This design was run with modified .lib files in place of the original ASAP7 PDK's. Gate delays, capacitances and power were changed (see the excerpt below), so these are not the results of the original ASAP7. The PDK's .lef, .gds and wire RC files are unchanged.

### src/rtl/syscall_pkg.sv
// Shared syscall definitions: syscall codes used by the input and output
// controllers, the read-integer FSM state encoding and a width helper.
package syscall_pkg;

    // Register data width of the CPU.
    localparam int unsigned REG_W = 32;

    // $v0 syscall codes understood by the syscall controllers.
    localparam logic [REG_W-1:0] SYSCALL_PRINT_INT = 32'd1;
    localparam logic [REG_W-1:0] SYSCALL_READ_INT  = 32'd5;
    localparam logic [REG_W-1:0] SYSCALL_EXIT      = 32'd10;

    // Read-integer controller states.
    typedef enum logic [2:0] {
        ST_IDLE       = 3'd0,
        ST_ARM        = 3'd1,
        ST_WAIT_PRESS = 3'd2,
        ST_DEBOUNCE   = 3'd3,
        ST_WRITE      = 3'd4
    } input_state_t;

    // Bits needed to hold a count of 0..cycles (at least one bit).
    function automatic int unsigned count_width(input int unsigned cycles);
        if (cycles < 1) begin
            return 1;
        end
        return $clog2(cycles + 1);
    endfunction

endpackage

### src/rtl/syscall_input_debounce.sv
// button_debounce: two-flop synchronizer for the raw confirm button plus a
// saturating counter of consecutive synchronized-high samples.
// stable_c fires on the sample that brings the run length to DEBOUNCE_CYCLES.
module button_debounce
    import syscall_pkg::*;
#(
    parameter int unsigned DEBOUNCE_CYCLES = 16
) (
    input  logic clock,
    input  logic reset,
    input  logic confirm,
    input  logic clear,
    output logic sync_confirm,
    output logic stable_c
);

    localparam int unsigned    CNT_W    = count_width(DEBOUNCE_CYCLES);
    localparam logic [CNT_W-1:0] CNT_MAX  = CNT_W'(DEBOUNCE_CYCLES);
    localparam logic [CNT_W-1:0] CNT_LAST = CNT_W'(DEBOUNCE_CYCLES - 1);

    logic             sync_meta;
    logic [CNT_W-1:0] count;
    logic [CNT_W-1:0] count_next;

    // Two-stage synchronizer for the asynchronous push-button.
    always_ff @(posedge clock) begin
        if (reset) begin
            sync_meta    <= 1'b0;
            sync_confirm <= 1'b0;
        end else begin
            sync_meta    <= confirm;
            sync_confirm <= sync_meta;
        end
    end

    // Run length of synchronized highs; a low sample or clear restarts it.
    always_comb begin
        count_next = count;
        if (clear || !sync_confirm) begin
            count_next = '0;
        end else if (count != CNT_MAX) begin
            count_next = count + CNT_W'(1);
        end
    end

    // Counter register.
    always_ff @(posedge clock) begin
        if (reset) begin
            count <= '0;
        end else begin
            count <= count_next;
        end
    end

    // Sample that completes the required run; saturation keeps it one-shot.
    assign stable_c = sync_confirm && !clear && (count == CNT_LAST);

endmodule

### src/rtl/syscall_input.sv
// syscall_input: read-integer syscall service. Stalls the CPU on a
// read-int syscall, waits for a debounced confirm press and writes the
// switch value into $v0 with a one-cycle regWrite strobe.
// Build option: define SYSCALL_INPUT_SIGN_EXT_EN to sign-extend the switch
// value from bit SWITCH_W-1; otherwise it is zero-extended.
// enable is combinational so the CPU stalls in the syscall cycle itself.
module syscall_input
    import syscall_pkg::*;
#(
    parameter logic [31:0] READ_CODE       = SYSCALL_READ_INT,
    parameter int unsigned SWITCH_W        = 16,
    parameter int unsigned DEBOUNCE_CYCLES = 16
) (
    input  logic                clock,
    input  logic                reset,
    input  logic                syscall,
    input  logic [REG_W-1:0]    regSValue,
    input  logic [SWITCH_W-1:0] switches,
    input  logic                confirm,
    output logic                enable,
    output logic                regWrite,
    output logic [REG_W-1:0]    writeValue,
    output logic                waiting
);

    input_state_t     state_q;
    input_state_t     state_d;
    logic             reg_write_d;
    logic             waiting_d;
    logic [REG_W-1:0] value_d;
    logic [REG_W-1:0] ext_value;
    logic             trigger_c;
    logic             clear_c;
    logic             sync_confirm;
    logic             stable_c;

    // Button conditioning; the counter only runs while a press is being judged.
    button_debounce #(
        .DEBOUNCE_CYCLES(DEBOUNCE_CYCLES)
    ) u_debounce (
        .clock       (clock),
        .reset       (reset),
        .confirm     (confirm),
        .clear       (clear_c),
        .sync_confirm(sync_confirm),
        .stable_c    (stable_c)
    );

    // Widen the switch value to register width.
`ifdef SYSCALL_INPUT_SIGN_EXT_EN
    assign ext_value = REG_W'($signed(switches));
`else
    assign ext_value = REG_W'(switches);
`endif

    // Read-integer request decode.
    assign trigger_c = syscall && (regSValue == READ_CODE);

    // Next-state, stall and registered-output decode.
    always_comb begin
        state_d     = state_q;
        reg_write_d = 1'b0;
        value_d     = writeValue;
        clear_c     = 1'b1;
        enable      = 1'b1;

        case (state_q)
            ST_IDLE: begin
                if (trigger_c) begin
                    enable  = 1'b0;
                    state_d = ST_ARM;
                end
            end
            ST_ARM: begin
                // Button still held from an earlier read must be released first.
                enable = 1'b0;
                if (!sync_confirm) begin
                    state_d = ST_WAIT_PRESS;
                end
            end
            ST_WAIT_PRESS: begin
                enable  = 1'b0;
                clear_c = 1'b0;
                if (stable_c) begin
                    state_d     = ST_WRITE;
                    reg_write_d = 1'b1;
                    value_d     = ext_value;
                end else if (sync_confirm) begin
                    state_d = ST_DEBOUNCE;
                end
            end
            ST_DEBOUNCE: begin
                enable  = 1'b0;
                clear_c = 1'b0;
                if (stable_c) begin
                    state_d     = ST_WRITE;
                    reg_write_d = 1'b1;
                    value_d     = ext_value;
                end else if (!sync_confirm) begin
                    state_d = ST_WAIT_PRESS;
                end
            end
            ST_WRITE: begin
                enable  = 1'b0;
                state_d = ST_IDLE;
            end
            default: begin
                enable  = 1'b0;
                state_d = ST_IDLE;
            end
        endcase

        waiting_d = (state_d == ST_ARM) || (state_d == ST_WAIT_PRESS) ||
                    (state_d == ST_DEBOUNCE);
    end

    // State and output registers; reset aborts any read in progress.
    always_ff @(posedge clock) begin
        if (reset) begin
            state_q    <= ST_IDLE;
            regWrite   <= 1'b0;
            waiting    <= 1'b0;
            writeValue <= '0;
        end else begin
            state_q    <= state_d;
            regWrite   <= reg_write_d;
            waiting    <= waiting_d;
            writeValue <= value_d;
        end
    end

endmodule

### config.mk
export PLATFORM = asap7
export DESIGN_NAME = syscall_input
export DESIGN_NICKNAME = d
export VERILOG_FILES = /design/src/rtl/syscall_pkg.sv /design/src/rtl/syscall_input_debounce.sv /design/src/rtl/syscall_input.sv
export SDC_FILE = /design/constraint.sdc
export NUM_CORES = 1
export LEC_CHECK = 0
export ABC_CLOCK_PERIOD_IN_PS = 340
export BUFFER_PORTS_ARGS = -buffer_cell BUFx4_ASAP7_75t_R
export CAP_MARGIN = 20
export CORE_AREA = 1 1 7.9 8.1
export CORNER = TC
export CTS_BUF_LIST = BUFx4_ASAP7_75t_R
export DETAILED_ROUTE_END_ITERATION = 8
export DIE_AREA = 0 0 8.9 9.1
export PLACE_DENSITY = 0.79
export RECOVER_POWER = 100
export SLEW_MARGIN = 20
export SYNTH_ARGS = -nofsm -noshare
export SYNTH_HDL_FRONTEND = slang
export SYNTH_SLANG_ARGS = --single-unit
export TC_NLDM_LIB_FILES = /design/modified/asap7sc7p5t_AO_RVT_TT_nldm_211120.lib /design/modified/asap7sc7p5t_INVBUF_RVT_TT_nldm_220122.lib /design/modified/asap7sc7p5t_OA_RVT_TT_nldm_211120.lib /design/modified/asap7sc7p5t_SIMPLE_RVT_TT_nldm_211120.lib /design/modified/asap7sc7p5t_SEQ_RVT_TT_nldm_220123.lib
export TNS_END_PERCENT = 10
### constraint.sdc
# times in ps, capacitances in fF
create_clock -name clock -period 340 [get_ports clock]
set_clock_uncertainty 15 [all_clocks]
set_input_delay 68 -clock clock [delete_from_list [all_inputs] [get_ports clock]]
set_output_delay 68 -clock clock [all_outputs]
set_load 0.5 [all_outputs]
### asap7_excerpts/config.mk
# From asap7/config.mk (excerpt)
# The design's config.mk overrides what is set with ?=.
export DONT_USE_CELLS          = *x1p*_ASAP7* *xp*_ASAP7*
export DONT_USE_CELLS          += SDF* ICG*
export PLACE_DENSITY ?= 0.60
export MIN_ROUTING_LAYER       ?= M2
export MIN_CLK_ROUTING_LAYER   ?= M4
export MAX_ROUTING_LAYER       ?= M7
### asap7_excerpts/tech.lef
# From asap7/lef/asap7_tech_1x_201209.lef (excerpt)
LAYER M2
  TYPE ROUTING ;
  DIRECTION HORIZONTAL ;
  WIDTH 0.018 ;
  PITCH 0.045 0.036 ;
END M2
LAYER M3
  TYPE ROUTING ;
  DIRECTION VERTICAL ;
  PITCH 0.036 ;
  WIDTH 0.018 ;
END M3
LAYER M4
  TYPE ROUTING ;
  DIRECTION HORIZONTAL ;
  PITCH 0.048 ;
  WIDTH 0.024 ;
END M4
LAYER M5
  TYPE ROUTING ;
  DIRECTION VERTICAL ;
  PITCH 0.048 ;
  WIDTH 0.024 ;
END M5
LAYER M6
  TYPE ROUTING ;
  DIRECTION HORIZONTAL ;
  PITCH 0.064 ;
  WIDTH 0.032 ;
END M6
LAYER M7
  TYPE ROUTING ;
  DIRECTION VERTICAL ;
  PITCH 0.064 ;
  WIDTH 0.032 ;
  TYPE ROUTING ;
  DIRECTION VERTICAL ;
END M7
# From asap7/lef/asap7sc7p5t_28_R_1x_220121a.lef (excerpt)
SITE asap7sc7p5t
  CLASS CORE ;
  SIZE 0.054 BY 0.270 ;
END asap7sc7p5t
### asap7_excerpts/setRC.tcl
# From asap7/setRC.tcl (excerpt)
# Resistance in kohm and capacitance in fF, per um of wire. Final timing uses extracted values instead.
set_layer_rc -layer M2 -resistance 4.62311E-02 -capacitance 1.84542E-01
set_layer_rc -layer M3 -resistance 3.63251E-02 -capacitance 1.53955E-01
set_layer_rc -layer M4 -resistance 2.03083E-02 -capacitance 1.89434E-01
set_layer_rc -layer M5 -resistance 1.93005E-02 -capacitance 1.71593E-01
set_layer_rc -layer M6 -resistance 1.18619E-02 -capacitance 1.76146E-01
set_layer_rc -layer M7 -resistance 1.25311E-02 -capacitance 1.47030E-01
set_wire_rc -signal -resistance 3.23151E-02 -capacitance 1.73323E-01
set_wire_rc -clock -resistance 5.13971E-02 -capacitance 1.44549E-01
### asap7_excerpts/modified/cells.lib
/* modified .lib (not the original values) */
/* Excerpt of the modified library that the flow read. It holds, for a selection of cell families,
   the type with the most instances after synthesis of run 1. It also covers part of the worst setup
   path after synthesis of run 1. Some of that path's arcs have their delay table, with only the
   index points near the path's slews and loads. Of an arc's conditions, only those that set its
   delay on the path are kept. Further tables are examples, with their first few index points only.
   Units and nominal conditions, the same in each file, are given once. Everything else is left out.
   */
/* /design/modified/asap7sc7p5t_AO_RVT_TT_nldm_211120.lib (modified) */
library (asap7sc7p5t_AO_RVT_TT_nldm_211120) {
  delay_model : table_lookup;
  capacitive_load_unit (1,ff);
  leakage_power_unit : "1pW";
  time_unit : "1ps";
  voltage_unit : "1V";
  nom_voltage : 0.7;
  lu_table_template (delay_template_7x7_x1) {
    variable_1 : input_net_transition;
    variable_2 : total_output_net_capacitance;
  }
  cell (AO21x1_ASAP7_75t_R) {
    area : 0.08748;
    leakage_power () {
      value : 87.3598;
    }
    pin (Y) {
      direction : output;
      function : "(A1 * A2) + (B)";
      timing () {
        related_pin : "A1";
        timing_sense : positive_unate;
        timing_type : combinational;
        cell_rise (delay_template_7x7_x1) {
          index_1 ("5, 10");
          index_2 ("0.72, 1.44");
          values ( \
            "22.8868, 27.3788", \
            "24.4075, 28.8974" \
          );
        }
      }
    }
    pin (A1) {
      direction : input;
      capacitance : 0.533784;
    }
    pin (A2) {
      direction : input;
      capacitance : 0.547219;
    }
    pin (B) {
      direction : input;
      capacitance : 0.547908;
    }
  }
}
/* /design/modified/asap7sc7p5t_INVBUF_RVT_TT_nldm_220122.lib (modified) */
library (asap7sc7p5t_INVBUF_RVT_TT_nldm_211120) {
  lu_table_template (delay_template_7x7_x1) {
    variable_1 : input_net_transition;
    variable_2 : total_output_net_capacitance;
  }
  cell (BUFx2_ASAP7_75t_R) {
    area : 0.0729;
    leakage_power () {
      value : 61.3917;
    }
    pin (Y) {
      direction : output;
      function : "A";
    }
    pin (A) {
      direction : input;
      capacitance : 0.55565;
    }
  }
  cell (BUFx6f_ASAP7_75t_R) {
    area : 0.1458;
    pin (Y) {
      direction : output;
      function : "A";
      timing () {
        related_pin : "A";
        timing_sense : positive_unate;
        timing_type : combinational;
        cell_fall (delay_template_7x7_x1) {
          index_1 ("10, 20, 40");
          index_2 ("2.88, 5.76, 11.52, 23.04");
          values ( \
            "23.8758, 26.9139, 31.9999, 41.0739", \
            "28.7015, 31.6965, 36.783, 45.8355", \
            "36.8195, 39.9631, 45.2263, 54.353" \
          );
        }
      }
    }
    pin (A) {
      direction : input;
      capacitance : 1.25098;
    }
  }
  cell (INVx1_ASAP7_75t_R) {
    area : 0.04374;
    leakage_power () {
      value : 33.2532;
    }
    pin (Y) {
      direction : output;
      function : "!A";
      timing () {
        related_pin : "A";
        timing_sense : negative_unate;
        timing_type : combinational;
        cell_rise (delay_template_7x7_x1) {
          index_1 ("5, 10");
          index_2 ("0.72, 1.44, 2.88");
          values ( \
            "7.80508, 11.1206, 17.6003", \
            "9.83028, 13.126, 19.5636" \
          );
        }
      }
    }
    pin (A) {
      direction : input;
      capacitance : 0.582732;
    }
  }
}
/* /design/modified/asap7sc7p5t_OA_RVT_TT_nldm_211120.lib (modified) */
library (asap7sc7p5t_OA_RVT_TT_nldm_211120) {
  lu_table_template (delay_template_7x7_x1) {
    variable_1 : input_net_transition;
    variable_2 : total_output_net_capacitance;
  }
  power_lut_template (power_template_7x7_x1) {
    variable_1 : input_transition_time;
    variable_2 : total_output_net_capacitance;
  }
  cell (OA211x2_ASAP7_75t_R) {
    area : 0.11664;
    leakage_power () {
      value : 83.9764;
    }
    pin (Y) {
      direction : output;
      function : "(A1 * B * C) + (A2 * B * C)";
      timing () {
        related_pin : "B";
        timing_sense : positive_unate;
        timing_type : combinational;
        when : "(A1 * !A2 * C)";
        cell_rise (delay_template_7x7_x1) {
          index_1 ("5, 10, 20, 40");
          index_2 ("1.44, 2.88");
          values ( \
            "30.6453, 35.372", \
            "32.1019, 36.8238", \
            "34.8286, 39.5482", \
            "40.2137, 44.8463" \
          );
        }
      }
      internal_power () {
        related_pin : "C";
        when : "(!A1 * A2 * B)";
        rise_power (power_template_7x7_x1) {
          index_1 ("5, 10, 20");
          index_2 ("1.44, 2.88, 5.76");
          values ( \
            "0.207994, 0.214826, 0.223555", \
            "0.205816, 0.212802, 0.22213", \
            "0.204264, 0.210714, 0.219482" \
          );
        }
      }
    }
    pin (A1) {
      direction : input;
      capacitance : 0.47833;
    }
    pin (A2) {
      direction : input;
      capacitance : 0.50657;
    }
    pin (B) {
      direction : input;
      capacitance : 0.385936;
    }
    pin (C) {
      direction : input;
      capacitance : 0.396365;
    }
  }
}
/* /design/modified/asap7sc7p5t_SIMPLE_RVT_TT_nldm_211120.lib (modified) */
library (asap7sc7p5t_SIMPLE_RVT_TT_nldm_211120) {
  lu_table_template (delay_template_7x7_x1) {
    variable_1 : input_net_transition;
    variable_2 : total_output_net_capacitance;
  }
  power_lut_template (power_template_7x7_x1) {
    variable_1 : input_transition_time;
    variable_2 : total_output_net_capacitance;
  }
  cell (AND4x1_ASAP7_75t_R) {
    area : 0.10206;
    leakage_power () {
      value : 46.9852;
    }
    pin (Y) {
      direction : output;
      function : "(A * B * C * D)";
      timing () {
        related_pin : "A";
        timing_sense : positive_unate;
        timing_type : combinational;
        cell_rise (delay_template_7x7_x1) {
          index_1 ("5, 10, 20");
          index_2 ("0.72, 1.44");
          values ( \
            "33.0202, 38.1923", \
            "34.4355, 39.6517", \
            "37.7119, 42.8784" \
          );
        }
      }
    }
    pin (A) {
      direction : input;
      capacitance : 0.636243;
    }
    pin (B) {
      direction : input;
      capacitance : 0.591197;
    }
    pin (C) {
      direction : input;
      capacitance : 0.587755;
    }
    pin (D) {
      direction : input;
      capacitance : 0.607524;
    }
  }
  cell (NAND2x1_ASAP7_75t_R) {
    area : 0.08748;
    leakage_power () {
      value : 45.6178;
    }
    pin (Y) {
      direction : output;
      function : "(!A) + (!B)";
      timing () {
        related_pin : "B";
        timing_sense : negative_unate;
        timing_type : combinational;
        cell_rise (delay_template_7x7_x1) {
          index_1 ("10, 20, 40");
          index_2 ("0.72, 1.44");
          values ( \
            "9.95876, 12.9052", \
            "13.0422, 16.4443", \
            "17.4204, 22.0621" \
          );
        }
      }
      internal_power () {
        related_pin : "B";
        rise_power (power_template_7x7_x1) {
          index_1 ("5, 10");
          index_2 ("0.72, 1.44");
          values ( \
            "0.190017, 0.197576", \
            "0.182542, 0.188464" \
          );
        }
      }
    }
    pin (A) {
      direction : input;
      capacitance : 1.11891;
    }
    pin (B) {
      direction : input;
      capacitance : 1.11907;
    }
  }
  cell (NOR2x1_ASAP7_75t_R) {
    area : 0.08748;
    leakage_power () {
      value : 59.9058;
    }
    pin (Y) {
      direction : output;
      function : "(!A * !B)";
      timing () {
        related_pin : "A";
        timing_sense : negative_unate;
        timing_type : combinational;
        cell_rise (delay_template_7x7_x1) {
          index_1 ("5, 10");
          index_2 ("0.72, 1.44");
          values ( \
            "9.21118, 11.9957", \
            "10.7035, 13.51" \
          );
        }
      }
    }
    pin (A) {
      direction : input;
      capacitance : 1.21165;
    }
    pin (B) {
      direction : input;
      capacitance : 1.23079;
    }
  }
  cell (OR4x1_ASAP7_75t_R) {
    area : 0.10206;
    leakage_power () {
      value : 37.3073;
    }
    pin (Y) {
      direction : output;
      function : "(A) + (B) + (C) + (D)";
    }
    pin (A) {
      direction : input;
      capacitance : 0.536558;
    }
    pin (B) {
      direction : input;
      capacitance : 0.496669;
    }
    pin (C) {
      direction : input;
      capacitance : 0.492999;
    }
    pin (D) {
      direction : input;
      capacitance : 0.510509;
    }
  }
  cell (OR5x1_ASAP7_75t_R) {
    area : 0.11664;
    pin (Y) {
      direction : output;
      function : "(A) + (B) + (C) + (D) + (E)";
      timing () {
        related_pin : "E";
        timing_sense : positive_unate;
        timing_type : combinational;
        cell_fall (delay_template_7x7_x1) {
          index_1 ("10, 20, 40");
          index_2 ("0.72, 1.44, 2.88");
          values ( \
            "50.2525, 55.1351, 63.0039", \
            "52.288, 57.1762, 65.0385", \
            "55.777, 60.68, 68.5312" \
          );
        }
      }
    }
    pin (A) {
      direction : input;
      capacitance : 0.464995;
    }
    pin (B) {
      direction : input;
      capacitance : 0.4227;
    }
    pin (C) {
      direction : input;
      capacitance : 0.421205;
    }
    pin (D) {
      direction : input;
      capacitance : 0.421772;
    }
    pin (E) {
      direction : input;
      capacitance : 0.45535;
    }
  }
  cell (TIELOx1_ASAP7_75t_R) {
    area : 0.04374;
    leakage_power () {
      value : 0.811239;
    }
    pin (L) {
      direction : output;
      function : "0";
    }
  }
  cell (XOR2x2_ASAP7_75t_R) {
    area : 0.16038;
    leakage_power () {
      value : 155.542;
    }
    pin (Y) {
      direction : output;
      function : "(A * !B) + (!A * B)";
      timing () {
        related_pin : "A";
        timing_sense : positive_unate;
        timing_type : combinational;
        when : "!B";
        cell_rise (delay_template_7x7_x1) {
          index_1 ("5, 10, 20");
          index_2 ("1.44, 2.88");
          values ( \
            "25.757, 30.1253", \
            "27.1058, 31.4711", \
            "29.6069, 33.9518" \
          );
        }
      }
    }
    pin (A) {
      direction : input;
      capacitance : 0.856378;
    }
    pin (B) {
      direction : input;
      capacitance : 0.903989;
    }
  }
}
/* /design/modified/asap7sc7p5t_SEQ_RVT_TT_nldm_220123.lib (modified) */
library (asap7sc7p5t_SEQ_RVT_TT_nldm_220123) {
  lu_table_template (delay_template_7x7) {
    variable_1 : input_net_transition;
    variable_2 : total_output_net_capacitance;
  }
  power_lut_template (passive_power_template_7x1) {
    variable_1 : input_transition_time;
  }
  cell (DFFHQNx1_ASAP7_75t_R) {
    area : 0.2916;
    leakage_power () {
      value : 156.221;
    }
    pin (QN) {
      direction : output;
      function : "IQN";
      timing () {
        related_pin : "CLK";
        timing_sense : non_unate;
        timing_type : rising_edge;
        cell_fall (delay_template_7x7) {
          index_1 ("5, 10");
          index_2 ("2.88, 5.76");
          values ( \
            "71.3233, 86.3592", \
            "73.4266, 88.4629" \
          );
        }
      }
    }
    pin (CLK) {
      direction : input;
      capacitance : 0.479483;
      internal_power () {
        when : "(!D * !QN)";
        fall_power (passive_power_template_7x1) {
          index_1 ("5, 10");
          values ( \
            "0.499238, 0.496252" \
          );
        }
      }
    }
    pin (D) {
      direction : input;
      capacitance : 0.56441;
    }
    ff (IQN,IQNN) {
      clocked_on : "CLK";
      next_state : "!D";
    }
  }
}
# results with the modified .lib
# Yosys cells after proc, flatten, opt, wreduce, memory -nomap -nowiden
# Index checks and enable logic that the tools add are counted.
[op_classes] add_sub_neg=1 n_eq_ne=9 mux=10 bitwise=1 n_reduce_logical=12
[op_table] op="equality test 32 x 3 -> 1 bit, second input constant" n=1
[op_table] op="2-to-1 mux 3 bit" n=5
[op_table] op="equality test 3 x 2 -> 1 bit, second input constant" n=4
[op_table] op="one-hot mux 3 bit (4 select lines)" n=1
[op_table] op="equality test 3 x 1 -> 1 bit, second input constant" n=2
[op_table] op="OR reduction 2 bit" n=3
[op_table] op="adder 5 x 1 -> 5 bit, second input constant" n=1
[op_table] op="equality test 5 x 4 -> 1 bit, second input constant" n=1
[op_table] op="!= test 5 bit, second input constant" n=1
[op_table] op="2-to-1 mux 1 bit" n=4
[op_table] op="logical AND 1 bit" n=3
[op_table] op="logical NOT 3 bit" n=1
[op_table] op="logical OR 1 bit" n=3
[op_table] op="AND reduction 2 bit" n=1
[op_table] op="logical NOT 1 bit" n=1
[op_table] op="NOT 1 bit" n=1
[word_totals] ff_bits=28 in_bits=52 out_inout_bits=35 wordCells=40

# Depth between registers and ports, before layout
# Gate-level depths: netlist of run 1.
[depth] word_depth=9 ltp_mapped=6 depth_no_buf=4

# By module
# Synthesis of run 1 repeated with hierarchy kept, for this count alone.
[hier_totals] cells_unflattened=162 hier_area_um2=19.654
[by_module_without_submodules] mod="syscall_input" n_inst=1 cells_each=133 area_each_um2=15.615 seq_area_each_um2=6.124
[by_module_without_submodules] mod="button_debounce" n_inst=1 cells_each=29 area_each_um2=4.039 seq_area_each_um2=2.041

# Worst setup path after synthesis of run 1
# OpenSTA, ideal clock, no wires.
[synth_timing] kind="register -> register" start="register u_debounce.count[1]" end="register writeValue[15]" setup_time_ps=24.7 arrival_time_ps=297.3 required_ps=300.3 setup_slack_ps=3.1 path_stages_with_launch=7 path_buffers=2 synth_period_minus_slack_ps=336.9 cell_sequence="DFFHQNx1 OR4x2 OR5x1 BUFx6f BUFx6f NAND2x1 OA211x2"
[synth_via] elab_chain_len=3
[synth_rtl] item="from (decl)" line="syscall_input_debounce.sv:22" source="logic [CNT_W-1:0] count;"
[synth_rtl] item="from (signal assigned)" line="syscall_input_debounce.sv:51" source="count <= count_next;"
[synth_rtl] item="equality test 5 x 4 -> 1 bit" line="syscall_input_debounce.sv:56" source="assign stable_c = sync_confirm && !clear && (count == CNT_LAST);"
[synth_rtl] item="logical AND 1 bit" line="syscall_input_debounce.sv:56"
[synth_rtl] item="AND reduction 2 bit (no source line)"
[synth_rtl] item="to (signal assigned)" line="syscall_input.sv:128" source="writeValue <= value_d;"
[synth_rtl] item="to (decl)" line="syscall_input.sv:22" source="output logic [REG_W-1:0] writeValue,"
# Every way passes these cells.
# A chain may end at the register's enable or synchronous reset.

# Worst setup path in the final report of run 1
[layout_timing] start="input regSValue[20]" end="output enable"
[layout_via] elab_chain_len=4
[layout_rtl] item="from (decl)" line="syscall_input.sv:17" source="input logic [REG_W-1:0] regSValue,"
[layout_rtl] item="equality test 32 x 3 -> 1 bit" line="syscall_input.sv:57" source="assign trigger_c = syscall && (regSValue == READ_CODE);"
[layout_rtl] item="logical AND 1 bit" line="syscall_input.sv:57"
[layout_rtl] item="2-to-1 mux 1 bit" line="syscall_input.sv:69" source="if (trigger_c) begin"
[layout_rtl] item="2-to-1 mux 1 bit" line="syscall_input.sv:67" source="case (state_q)"
[layout_rtl] item="to (decl)" line="syscall_input.sv:20" source="output logic enable,"
# Every way passes these cells.

# The excerpt's cells in the synthesized netlist of run 1
[synth_cells_by_type] lib_cell="INVx1" n=30 area_um2=1.312
[synth_cells_by_type] lib_cell="DFFHQNx1" n=28 area_um2=8.165
[synth_cells_by_type] lib_cell="NAND2x1" n=19 area_um2=1.662
[synth_cells_by_type] lib_cell="BUFx2" n=18 area_um2=1.312
[synth_cells_by_type] lib_cell="OA211x2" n=16 area_um2=1.866
[synth_cells_by_type] lib_cell="AND4x1" n=6 area_um2=0.612
[synth_cells_by_type] lib_cell="OR4x1" n=6 area_um2=0.612
[synth_cells_by_type] lib_cell="NOR2x1" n=5 area_um2=0.437
[synth_cells_by_type] lib_cell="BUFx6f" n=3 area_um2=0.437
[synth_cells_by_type] lib_cell="AO21x1" n=2 area_um2=0.175
[synth_cells_by_type] lib_cell="XOR2x2" n=1 area_um2=0.160
[synth_cells_by_type] lib_cell="OR5x1" n=1 area_um2=0.117
[synth_cells_by_type] lib_cell="TIELOx1" n=1 area_um2=0.044
[synth_cells_by_type] lib_cell="types not in the excerpt (14)" n=21 area_um2=2.449
[synth_cells_by_type] lib_cell="total" n=157 area_um2=19.362

# Worst setup path after synthesis of run 1, arc by arc
# OpenSTA, ideal clock, no wires.
[synth_path_start] kind="register -> register" launch_clk_at_ps=0.0
[synth_path_arcs] lib_cell="DFFHQNx1" arc="CLK to QN" edges="rise to fall" input_slew_ps=0.0 fanout=5 load_cap_fF=3.46 arc_delay_ps=72.2
[synth_path_arcs] lib_cell="OR4x2" arc="B to Y" edges="fall to fall" input_slew_ps=46.7 fanout=4 load_cap_fF=2.62 arc_delay_ps=60.8
[synth_path_arcs] lib_cell="OR5x1" arc="E to Y" edges="fall to fall" input_slew_ps=23.7 fanout=1 load_cap_fF=1.25 arc_delay_ps=56.5
[synth_path_arcs] lib_cell="BUFx6f" arc="A to Y" edges="fall to fall" input_slew_ps=22.0 fanout=5 load_cap_fF=7.18 arc_delay_ps=33.8
[synth_path_arcs] lib_cell="BUFx6f" arc="A to Y" edges="fall to fall" input_slew_ps=17.6 fanout=10 load_cap_fF=7.52 arc_delay_ps=32.1
[synth_path_arcs] lib_cell="NAND2x1" arc="B to Y" edges="fall to rise" input_slew_ps=18.0 fanout=1 load_cap_fF=0.39 arc_delay_ps=10.9
[synth_path_arcs] lib_cell="OA211x2" arc="B to Y" edges="rise to rise" input_slew_ps=16.1 fanout=1 load_cap_fF=0.56 arc_delay_ps=30.9
[synth_capture] arrival_time_ps=297.3 required_ps=300.3 setup_slack_ps=3.1

# results with the modified .lib
==> reports/summary.json, run 1 <==
{
  "run_status": "completed",
  "number_of_rows_in_the_core_area": 26,
  "synth_warnings": 1,
  "insertion_delay_ps": 76,
  "final_design_area_no_fill_um2": 28.5,
  "final_core_utilization": 0.592,
  "detailroute.via_count": 1505,
  "critPathKind": "in2out",
  "post_synth_instance_area_um2": 19.4,
  "cellLeakagePower_nw": 15.6,
  "route.final.wire_length_um": 382,
  "drive_gt1_frac": 0.485,
  "synth_sequential_area_ratio": 0.422,
  "syn_area_per_cell_um2": 0.123,
  "portion_of_the_clock_cycle_consumed_by_the_worst_path_in_the_final_layout": 0.993,
  "timing.final.max_slew_violations": 0,
  "ir_drop_v": 0.00169,
  "drt_first_pass_iters": 2,
  "first_global_vias": 1566,
  "drtIter0Drc": 9,
  "grt_start_max_net_pins": 18,
  "final_net_count": 288,
  "end_kind": "primary output",
  "gr-total-overflow": 0,
  "final.setup.tns_ps": 0,
  "crit_path_start_kind": "input port",
  "crit_path_max_fanout": 2,
  "timing.max_cap.violations": 0,
  "totalPowerFinal_mw": 0.156,
  "tightest_slew_ps": 64.3,
  "place.detailed.hpwl_um": 328,
  "htree_num_levels": 1,
  "root_buffer": "BUFx4_ASAP7_75t_R",
  "floorplan.die_area_um2": 81.0,
  "place.gp.congestion": 0.569,
  "syn-instance-count": 157,
  "worst_ep_required_time_ps": 257,
  "post_drt_wl_per_cell_um": 1.33,
  "finalHoldViolations": 0,
  "synth.top_cells.by_area": "DFFHQNx1_ASAP7_75t_R (42%), OA211x2_ASAP7_75t_R (9.6%), NAND2x1_ASAP7_75t_R (8.6%)",
  "slew_headroom": 0.799,
  "numCtsBuffers": 3,
  "ant_nets": 0,
  "placedCellCount": 280,
  "die-width_um": 8.90,
  "n_antenna_cell": 0,
  "die_extent_in_y_um": 9.10,
  "hold_path_class": "in2reg",
  "period_needed_ps": 338,
  "worst_ep_arrival_time_ps": 255,
  "core_area_um2": 48.1,
  "worst_setup_hold_path_clk_slew_ps": 40,
  "ys_seq_elements": 28,
  "post_drt_via_cell_ratio": 5.24,
  "placement.io_buffers": 70,
  "synth_area_leader_cell": "DFFHQNx1_ASAP7_75t_R",
  "worst_hold_check_slack_ps": 6.59,
  "floorplan.io_pins": 87,
  "syn2layout_area_growth_pct": 47.2,
  "timing.final.ws_setup_ps": 2.39,
  "maxClockFrequency_mhz": 2960,
  "clock_tree.buffer_depth": 2,
  "synth_cell_type_count": 27,
  "initial_utilization": 0.402,
  "unrepaired_setup_endpoints_after_global_routing": "yes",
  "tritoncts_num_sinks": 28,
  "dpl_cell_area_um2": 27.5,
  "final-setup-viol-count": 0,
  "synthDominantCellAreaShare": 0.422,
  "finish.cell_count_without_fillers": 287,
  "post_route_drc": 0,
  "tritoncts_clock_tree": "built",
  "wire_length_of_the_first_global_routing_pass_um": 637,
  "grt_use_total": 0.0620,
  "power.density_cell_area_nw_per_um2": 5470,
  "preCtsSetupSlack_ps": -21.7
}
-- flip-flops by register name, indices dropped and copies added, names as in the netlist --
name and count:
writeValue 16, u_debounce.count 5, state_q 3, regWrite 1, u_debounce.sync_confirm 1, u_debounce.sync_meta 1, waiting 1
-- cell usage after synthesis --
cell,n
AND3x1_ASAP7_75t_R,4
OR2x2_ASAP7_75t_R,1
XOR2x2_ASAP7_75t_R,1
AND2x2_ASAP7_75t_R,2
NOR3x1_ASAP7_75t_R,1
AND4x2_ASAP7_75t_R,1
AOI211x1_ASAP7_75t_R,1
OAI21x1_ASAP7_75t_R,1
NOR2x1_ASAP7_75t_R,5
OA211x2_ASAP7_75t_R,16
OR5x1_ASAP7_75t_R,1
NAND2x1_ASAP7_75t_R,19
BUFx3_ASAP7_75t_R,1
BUFx12f_ASAP7_75t_R,1
OR4x2_ASAP7_75t_R,1
OA21x2_ASAP7_75t_R,1
INVx1_ASAP7_75t_R,30
AO211x2_ASAP7_75t_R,1
AO21x1_ASAP7_75t_R,2
AND4x1_ASAP7_75t_R,6
BUFx6f_ASAP7_75t_R,3
BUFx2_ASAP7_75t_R,18
AOI21x1_ASAP7_75t_R,1
OR3x1_ASAP7_75t_R,4
OR4x1_ASAP7_75t_R,6
DFFHQNx1_ASAP7_75t_R,28
TIELOx1_ASAP7_75t_R,1
-- where the power goes --
group	switching [mW]	internal, mW	total, mW
Combinational	0.00525	0.0174	0.0227
Clock	0.0292	0.0197	0.0489
Sequential	0.000225	0.0841	0.0843
Total	0.0347	0.121	0.156
-- cell type report --
type | instances | area [um2]
Fill cell | 264 | 19.6
Timing Repair Buffer | 82 | 8.63
Sequential cell | 28 | 8.16
Multi-Input combinational cell | 75 | 7.74
Tap cell | 52 | 1.52
Inverter | 30 | 1.37
Tie cell | 16 | 0.700
Clock buffer | 3 | 0.306
Clock inverter | 1 | 0.0729
-- worst paths after layout --
| check | start | to | slack, ps | cells after the start |
|---|---|---|---|---|
| setup / recovery | regSValue[20] | enable | 2 | 6 |
| hold reg to reg | u_debounce.sync_meta | u_debounce.sync_confirm | 37 | 1 |
| hold / removal | confirm | u_debounce.sync_meta | 7 | 2 |
| setup reg to reg | u_debounce.count[3] | writeValue[5] | 22 | 5 |
-- worst max-delay path, stage by stage --
cell and delay [ps]:
BUFx4f_ASAP7_75t_R 18, OR4x1_ASAP7_75t_R 47, NOR3x1_ASAP7_75t_R 13, AND4x1_ASAP7_75t_R 44, AOI211x1_ASAP7_75t_R 29, BUFx4f_ASAP7_75t_R 35
-- cells in the final DEF (no fill, tap or decap), drive strengths merged --
master	n
AND2	2
NOR3	1
DFFHQN	28
AO211	1
OA21	1
OR5	1
NAND2	19
OA211	16
BUF	85
NOR2	5
TIELO	16
AND3	4
OR4	7
AOI211	1
OR2	1
AOI21	1
XOR2	1
AND4	7
OAI21	1
OR3	4
AO21	2
INV	31
-- per-layer routing --
metal	up-vias	share of wire	track usage	routed length [um]
M1	637	-	-	-
M2	717	0.31	0.104	118
M3	110	0.42	0.112	161
M4	41	0.18	0.0529	67
M5	0	0.089	0.0410	34
M6	0	0	0	0
M7	-	0	0	0
-- cell families after synthesis --
family,Yosys count,synth area share
other cells,1,0.00226
xor+xnor,1,0.00828
simple gates,51,0.248
buf+inv,53,0.176
compound gates,23,0.144
flops,28,0.422
-- repair_timing --
item                                    4_1_cts  5_1_grt
setup buffers                                 1        1
endpoints found under the setup margin        1        1
resized for setup                            27        0
pin swaps                                    11        1
hold buffers                                  1        0
hold endpoints to repair                      1        0
Power figures use the tool's default switching activity.
==> run 2, diff against run 1 <==
--- a/config.mk
+++ b/config.mk
@@ -8,12 +8,12 @@
 export ABC_CLOCK_PERIOD_IN_PS = 340
 export BUFFER_PORTS_ARGS = -buffer_cell BUFx4_ASAP7_75t_R
 export CAP_MARGIN = 20
-export CORE_AREA = 1 1 7.9 8.1
+export CORE_AREA = 1 1 7.6 8.5
 export CORNER = TC
 export CTS_BUF_LIST = BUFx4_ASAP7_75t_R
 export DETAILED_ROUTE_END_ITERATION = 8
-export DIE_AREA = 0 0 8.9 9.1
-export PLACE_DENSITY = 0.79
+export DIE_AREA = 0 0 8.6 9.5
+export PLACE_DENSITY = 0.78
 export RECOVER_POWER = 100
 export SLEW_MARGIN = 20
 export SYNTH_ARGS = -nofsm -noshare
# results with the modified .lib
==> run 2 against run 1 <==
Count of clock-buffer cells in the layout unchanged. Combinational power about the same. Critical path depth unchanged. Die area up 0.88%. Register-to-register slack worse by 15 ps. Via count down 0.13%.
==> reports/summary.json, run 2 (same netlist as run 1, synthesis figures left out) <==
{
  "place.detailed.hpwl_um": 328,
  "finalHoldViolations": 0,
  "tightest_slew_ps": 90.5,
  "htree_num_levels": 1,
  "grt_start_max_net_pins": 23,
  "worst_r2r_endpoint": "writeValue[8]",
  "largest-register": "writeValue",
  "numCtsBuffers": 3,
  "ant_nets": 0,
  "tritoncts_num_sinks": 28,
  "post_drt_wl_per_cell_um": 1.36,
  "insertion_delay_ps": 74,
  "placement.io_buffers": 70,
  "drive_gt1_frac": 0.483,
  "post_drt_via_cell_ratio": 5.22,
  "sequential_cell_area_um2": 8.16,
  "reg_top3": "writeValue: 16 flops, u_debounce.count: 5 flops, state_q: 3 flops",
  "drt_first_pass_iters": 3,
  "root_buffer": "BUFx4_ASAP7_75t_R",
  "drtIter0Drc": 40,
  "period_needed_ps": 339,
  "floorplan.io_pins": 87,
  "holdCritStartpoint": "confirm",
  "cellLeakagePower_nw": 15.4,
  "crit_path_start_kind": "input port",
  "flip_flop_count_of_the_largest_register_all_copies_and_words_added": 16,
  "die_extent_in_y_um": 9.50,
  "final_core_utilization": 0.596,
  "timing.final.max_slew_violations": 0,
  "initial_utilization": 0.406,
  "grt_use_m3": 0.114,
  "gr-total-overflow": 0,
  "post_route_drc": 0,
  "die-width_um": 8.60,
  "detailroute.via_count": 1503,
  "portion_of_the_clock_cycle_consumed_by_the_worst_path_in_the_final_layout": 0.998,
  "tritoncts_clock_tree": "built",
  "timing.max_cap.violations": 0,
  "hold_path_class": "in2reg",
  "unrepaired_setup_endpoints_after_global_routing": "yes",
  "worstRegToRegCells": 5,
  "end_kind": "primary output",
  "grt_use_total": 0.0609,
  "floorplan.die_area_um2": 81.7,
  "final_net_count": 288,
  "timing.hold.worst_path_depth": 2,
  "power.density_cell_area_nw_per_um2": 5390,
  "ir_drop_v": 0.00157,
  "worst_ep_arrival_time_ps": 256,
  "num-fill-cells": 267,
  "worst_ep_required_time_ps": 257,
  "gr-usage-m4": 0.0320,
  "clock_tree.buffer_depth": 2,
  "critPathKind": "in2out",
  "wire_length_of_the_first_global_routing_pass_um": 649,
  "final-setup-viol-count": 0,
  "slew_headroom": 0.717,
  "destination_of_the_worst_hold_path": "u_debounce.sync_meta",
  "maxClockFrequency_mhz": 2950,
  "final.setup.tns_ps": 0,
  "setup_slack_of_the_worst_register_to_register_path_ps": 8,
  "syn2layout_area_growth_pct": 46.6,
  "first_global_vias": 1578,
  "core_area_um2": 47.6,
  "multi_input_area_um2": 7.74,
  "placedCellCount": 282,
  "leading_cell_types_in_the_layout_fill_and_taps_excluded": "BUFx4_ASAP7_75t_R (52), DFFHQNx1_ASAP7_75t_R (28), INVx1_ASAP7_75t_R (26)",
  "layout_commonest_cell": "BUFx4_ASAP7_75t_R",
  "crit_path_max_fanout": 2,
  "worst_setup_hold_path_clk_slew_ps": 35,
  "grt.busiest_layer": "M3",
  "n_antenna_cell": 0,
  "grtUsagem2": 0.110,
  "number_of_rows_in_the_core_area": 27,
  "regToRegStartpoint": "u_debounce.count[1]",
  "finish.cell_count_without_fillers": 288,
  "place.gp.congestion": 0.547,
  "run_status": "completed",
  "route.final.wire_length_um": 393
}
## run 2: changes by cell type in the layout (fill, tap and decap cells not counted)
cell,delta
BUFx4f_ASAP7_75t_R,-3
BUFx4_ASAP7_75t_R,+1
INVx3_ASAP7_75t_R,-1
BUFx2_ASAP7_75t_R,+2
## run 2: worst max-delay path, cell delays in order
cell                  delay, ps
BUFx6f_ASAP7_75t_R           17
OR4x1_ASAP7_75t_R            46
NOR3x1_ASAP7_75t_R           15
AND4x1_ASAP7_75t_R           45
AOI211x1_ASAP7_75t_R         30
BUFx4f_ASAP7_75t_R           35
## run 2: timing repair
item | 4_1_cts | 5_1_grt
setup endpoints to repair | 1 | 1
setup buffers | 2 | 0
pin swaps | 11 | 0
hold endpoints to repair | 1 | 0
hold buffers | 1 | 0
gates resized for setup | 23 | 5
## run 2: worst max-delay path by stage
stage / from / endpoint / slack [ps] / cells after the start
2_1_floorplan: u_debounce.count[1] / writeValue[15] / 3 / 6
3_3_place_gp: regSValue[12] / enable / -17 / 6
3_5_place_dp: regSValue[12] / enable / -20 / 6
4_1_cts: regSValue[29] / enable / 0.2 / 6
5_1_grt: regSValue[29] / enable / -7 / 6
6_report: regSValue[29] / enable / 0.7 / 6
## run 2: per-layer routing
metal / share of wire / vias to the layer above / routed length (um)
M7: 0 / - / 0
M5: 0.11 / 0 / 43
M6: 0 / 0 / 0
M1: - / 636 / -
M2: 0.33 / 712 / 130
M4: 0.13 / 46 / 50
M3: 0.43 / 109 / 168
## run 2: final cells by class
cell class	instances	area share
Timing Repair Buffer	82	0.300
Tie cell	16	0.0247
Inverter	30	0.0483
Sequential cell	28	0.288
Tap cell	54	0.0555
Multi-Input combinational cell	75	0.273
Clock buffer	3	0.0108
## run 2: power breakdown
group          switching (mW)  internal (mW)
Clock                  0.0270         0.0186
Sequential           0.000217         0.0842
Combinational         0.00526         0.0177
Total                  0.0325          0.120
## run 2: metrics by stage
step           power [mW]  hold WS, ps  worst slack (ps)  cell area [um2]
4_1_cts             0.154         7.96             0.238             28.4
6_report            0.153         9.35             0.699             28.4
2_1_floorplan      0.0952         38.9              3.08             20.0
3_5_place_dp        0.110         40.0             -20.0             27.5
5_1_grt             0.157         7.08             -7.47             28.4
3_3_place_gp        0.110         39.5             -17.3             27.5
==> run 3, diff against run 2 <==
--- a/config.mk
+++ b/config.mk
@@ -6,14 +6,14 @@
 export NUM_CORES = 1
 export LEC_CHECK = 0
 export ABC_CLOCK_PERIOD_IN_PS = 340
-export BUFFER_PORTS_ARGS = -buffer_cell BUFx4_ASAP7_75t_R
 export CAP_MARGIN = 20
-export CORE_AREA = 1 1 7.6 8.5
+export CORE_AREA = 1 1 8.2 9.2
 export CORNER = TC
 export CTS_BUF_LIST = BUFx4_ASAP7_75t_R
 export DETAILED_ROUTE_END_ITERATION = 8
-export DIE_AREA = 0 0 8.6 9.5
-export PLACE_DENSITY = 0.78
+export DIE_AREA = 0 0 9.2 10.2
+export DONT_BUFFER_PORTS = 1
+export PLACE_DENSITY = 0.53
 export RECOVER_POWER = 100
 export SLEW_MARGIN = 20
 export SYNTH_ARGS = -nofsm -noshare
# results with the modified .lib
==> run 3 against run 2 <==
Utilization decreased by 21 points. Non-clock buffer count decreased by 56. Largest power group unchanged. Hold slack got worse by 2.1 ps. Critical path depth decreased by 1. Routed wire length decreased by 4.3%.
==> reports/summary.json, run 3 (same netlist as run 1, synthesis figures left out) <==
{
  "tritoncts_num_sinks": 28,
  "die-width_um": 9.20,
  "floorplan.die_area_um2": 93.8,
  "timing.hold.worst_path_depth": 3,
  "run_status": "completed",
  "first_global_vias": 1455,
  "htree_num_levels": 1,
  "hold_path_class": "in2reg",
  "largest-register": "writeValue",
  "tritoncts_clock_tree": "built",
  "ant_nets": 0,
  "setup_slack_of_the_worst_register_to_register_path_ps": 13,
  "grt_use_total": 0.0482,
  "final.setup.tns_ps": 0,
  "post_drt_wl_per_cell_um": 1.57,
  "period_needed_ps": 327,
  "preCtsSetupSlack_ps": 20.3,
  "ir_drop_v": 0.00189,
  "drive_gt1_frac": 0.302,
  "leading_cell_types_in_the_layout_fill_and_taps_excluded": "INVx1_ASAP7_75t_R (30), DFFHQNx1_ASAP7_75t_R (28), BUFx2_ASAP7_75t_R (20)",
  "place.detailed.hpwl_um": 302,
  "layout_commonest_cell": "INVx1_ASAP7_75t_R",
  "post_route_drc": 0,
  "die_extent_in_y_um": 10.2,
  "wl_m3_um": 157,
  "cellLeakagePower_nw": 10.7,
  "crit_start": "u_debounce.count[3]",
  "clock_tree.buffer_depth": 2,
  "final-setup-viol-count": 0,
  "ctsResizeCount": 0,
  "post_drt_via_cell_ratio": 5.67,
  "detailroute.via_count": 1354,
  "regToRegStartpoint": "u_debounce.count[3]",
  "slew_headroom": 0.757,
  "num-fill-cells": 314,
  "wl_m4_um": 26,
  "timing.final.ws_setup_ps": 12.5,
  "timing.max_cap.violations": 0,
  "placement.io_buffers": 0,
  "grt_start_max_net_pins": 33,
  "portion_of_the_clock_cycle_consumed_by_the_worst_path_in_the_final_layout": 0.963,
  "worst_setup_hold_path_clk_slew_ps": 39,
  "worst_r2r_endpoint": "writeValue[15]",
  "totalPowerFinal_mw": 0.142,
  "destination_of_the_worst_hold_path": "state_q[0]",
  "power.density_cell_area_nw_per_um2": 6440,
  "place.gp.congestion": 0.595,
  "end_kind": "register",
  "worst_ep_arrival_time_ps": 375,
  "insertion_delay_ps": 76,
  "tightest_slew_ps": 77.7,
  "core_area_um2": 57.7,
  "holdCritStartpoint": "reset",
  "worstRegToRegCells": 5,
  "sequential_cell_area_um2": 8.16,
  "number_of_rows_in_the_core_area": 30,
  "wire_length_of_the_first_global_routing_pass_um": 590,
  "numCtsBuffers": 3,
  "critPathKind": "reg2reg",
  "route.final.wire_length_um": 376,
  "m2_length_um": 137,
  "multi_input_area_um2": 7.74,
  "reg_top3": "writeValue: 16 flops, u_debounce.count: 5 flops, state_q: 3 flops",
  "finalHoldViolations": 0,
  "drt_first_pass_iters": 2,
  "n_antenna_cell": 0,
  "final_net_count": 232,
  "flip_flop_count_of_the_largest_register_all_copies_and_words_added": 16,
  "crit_path_max_fanout": 32,
  "root_buffer": "BUFx4_ASAP7_75t_R",
  "gr-total-overflow": 0,
  "initial_utilization": 0.335,
  "unrepaired_setup_endpoints_after_global_routing": "no",
  "drtIter0Drc": 44,
  "worst_ep_required_time_ps": 388,
  "floorplan.io_pins": 87,
  "maxClockFrequency_mhz": 3050,
  "syn2layout_area_growth_pct": 14.0,
  "crit_path_start_kind": "register",
  "timing.final.max_slew_violations": 0
}
==> run 3: cell count changes in the layout (fill, tap and decap cells not counted), sizes merged <==
cell	change
INV	+1
BUF	-56
==> run 3: cell type report <==
| cell class | count | area share |
|---|---|---|
| Tie cell | 16 | 0.0317 |
| Inverter | 30 | 0.0594 |
| Tap cell | 60 | 0.0793 |
| Clock buffer | 3 | 0.0139 |
| Clock inverter | 1 | 0.00264 |
| Timing Repair Buffer | 26 | 0.0925 |
| Sequential cell | 28 | 0.370 |
| Multi-Input combinational cell | 75 | 0.351 |
==> run 3: per-layer routing <==
metal / up-vias / GRT usage / part of all wire
M1: 525 / - / -
M6: 0 / 0 / 0
M5: 0 / 0.0439 / 0.15
M3: 106 / 0.0866 / 0.42
M7: - / 0 / 0
M4: 62 / 0.0197 / 0.069
M2: 661 / 0.0905 / 0.36
==> run 3: worst max-delay path by stage <==
stage | slack [ps] | to | depth (start not counted)
2_1_floorplan | 3 | writeValue[15] | 6
3_3_place_gp | 22 | writeValue[15] | 5
3_5_place_dp | 20 | writeValue[5] | 5
4_1_cts | 17 | writeValue[9] | 5
5_1_grt | 8 | writeValue[15] | 5
6_report | 13 | writeValue[15] | 5
==> run 3: critical path, cell delays in order, from the launching register on <==
cell	delay, ps
DFFHQNx1_ASAP7_75t_R	73
OR4x2_ASAP7_75t_R	59
OR5x1_ASAP7_75t_R	57
BUFx6f_ASAP7_75t_R	45
NAND2x1_ASAP7_75t_R	21
OA211x2_ASAP7_75t_R	33
==> run 3: stage by stage <==
| stage | area [um2] | instances | util | hold slack [ps] |
|---|---|---|---|---|
| 4_1_cts | 22.1 | 239 | 0.382 | 6.52 |
| 2_1_floorplan | 20.0 | 172 | - | 38.9 |
| 3_3_place_gp | 20.3 | 215 | 0.351 | 39.3 |
| 5_1_grt | 22.1 | 239 | 0.382 | 5.60 |
| 3_5_place_dp | 20.3 | 215 | 0.351 | 39.9 |
| 6_report | 22.1 | 239 | 0.382 | 7.20 |
==> run 3: what timing repair did <==
action,CTS,global route
setup buffers,0,0
hold endpoints to repair,21,0
hold buffers,20,0
==> run 3: power breakdown <==
| group | internal, mW | leakage, nW | switching [mW] |
|---|---|---|---|
| logic | 0.00469 | 6.33 | 0.00373 |
| registers | 0.0841 | 4.17 | 0.000222 |
| clock network | 0.0193 | 0.194 | 0.0301 |
| total | 0.108 | 10.7 | 0.0340 |
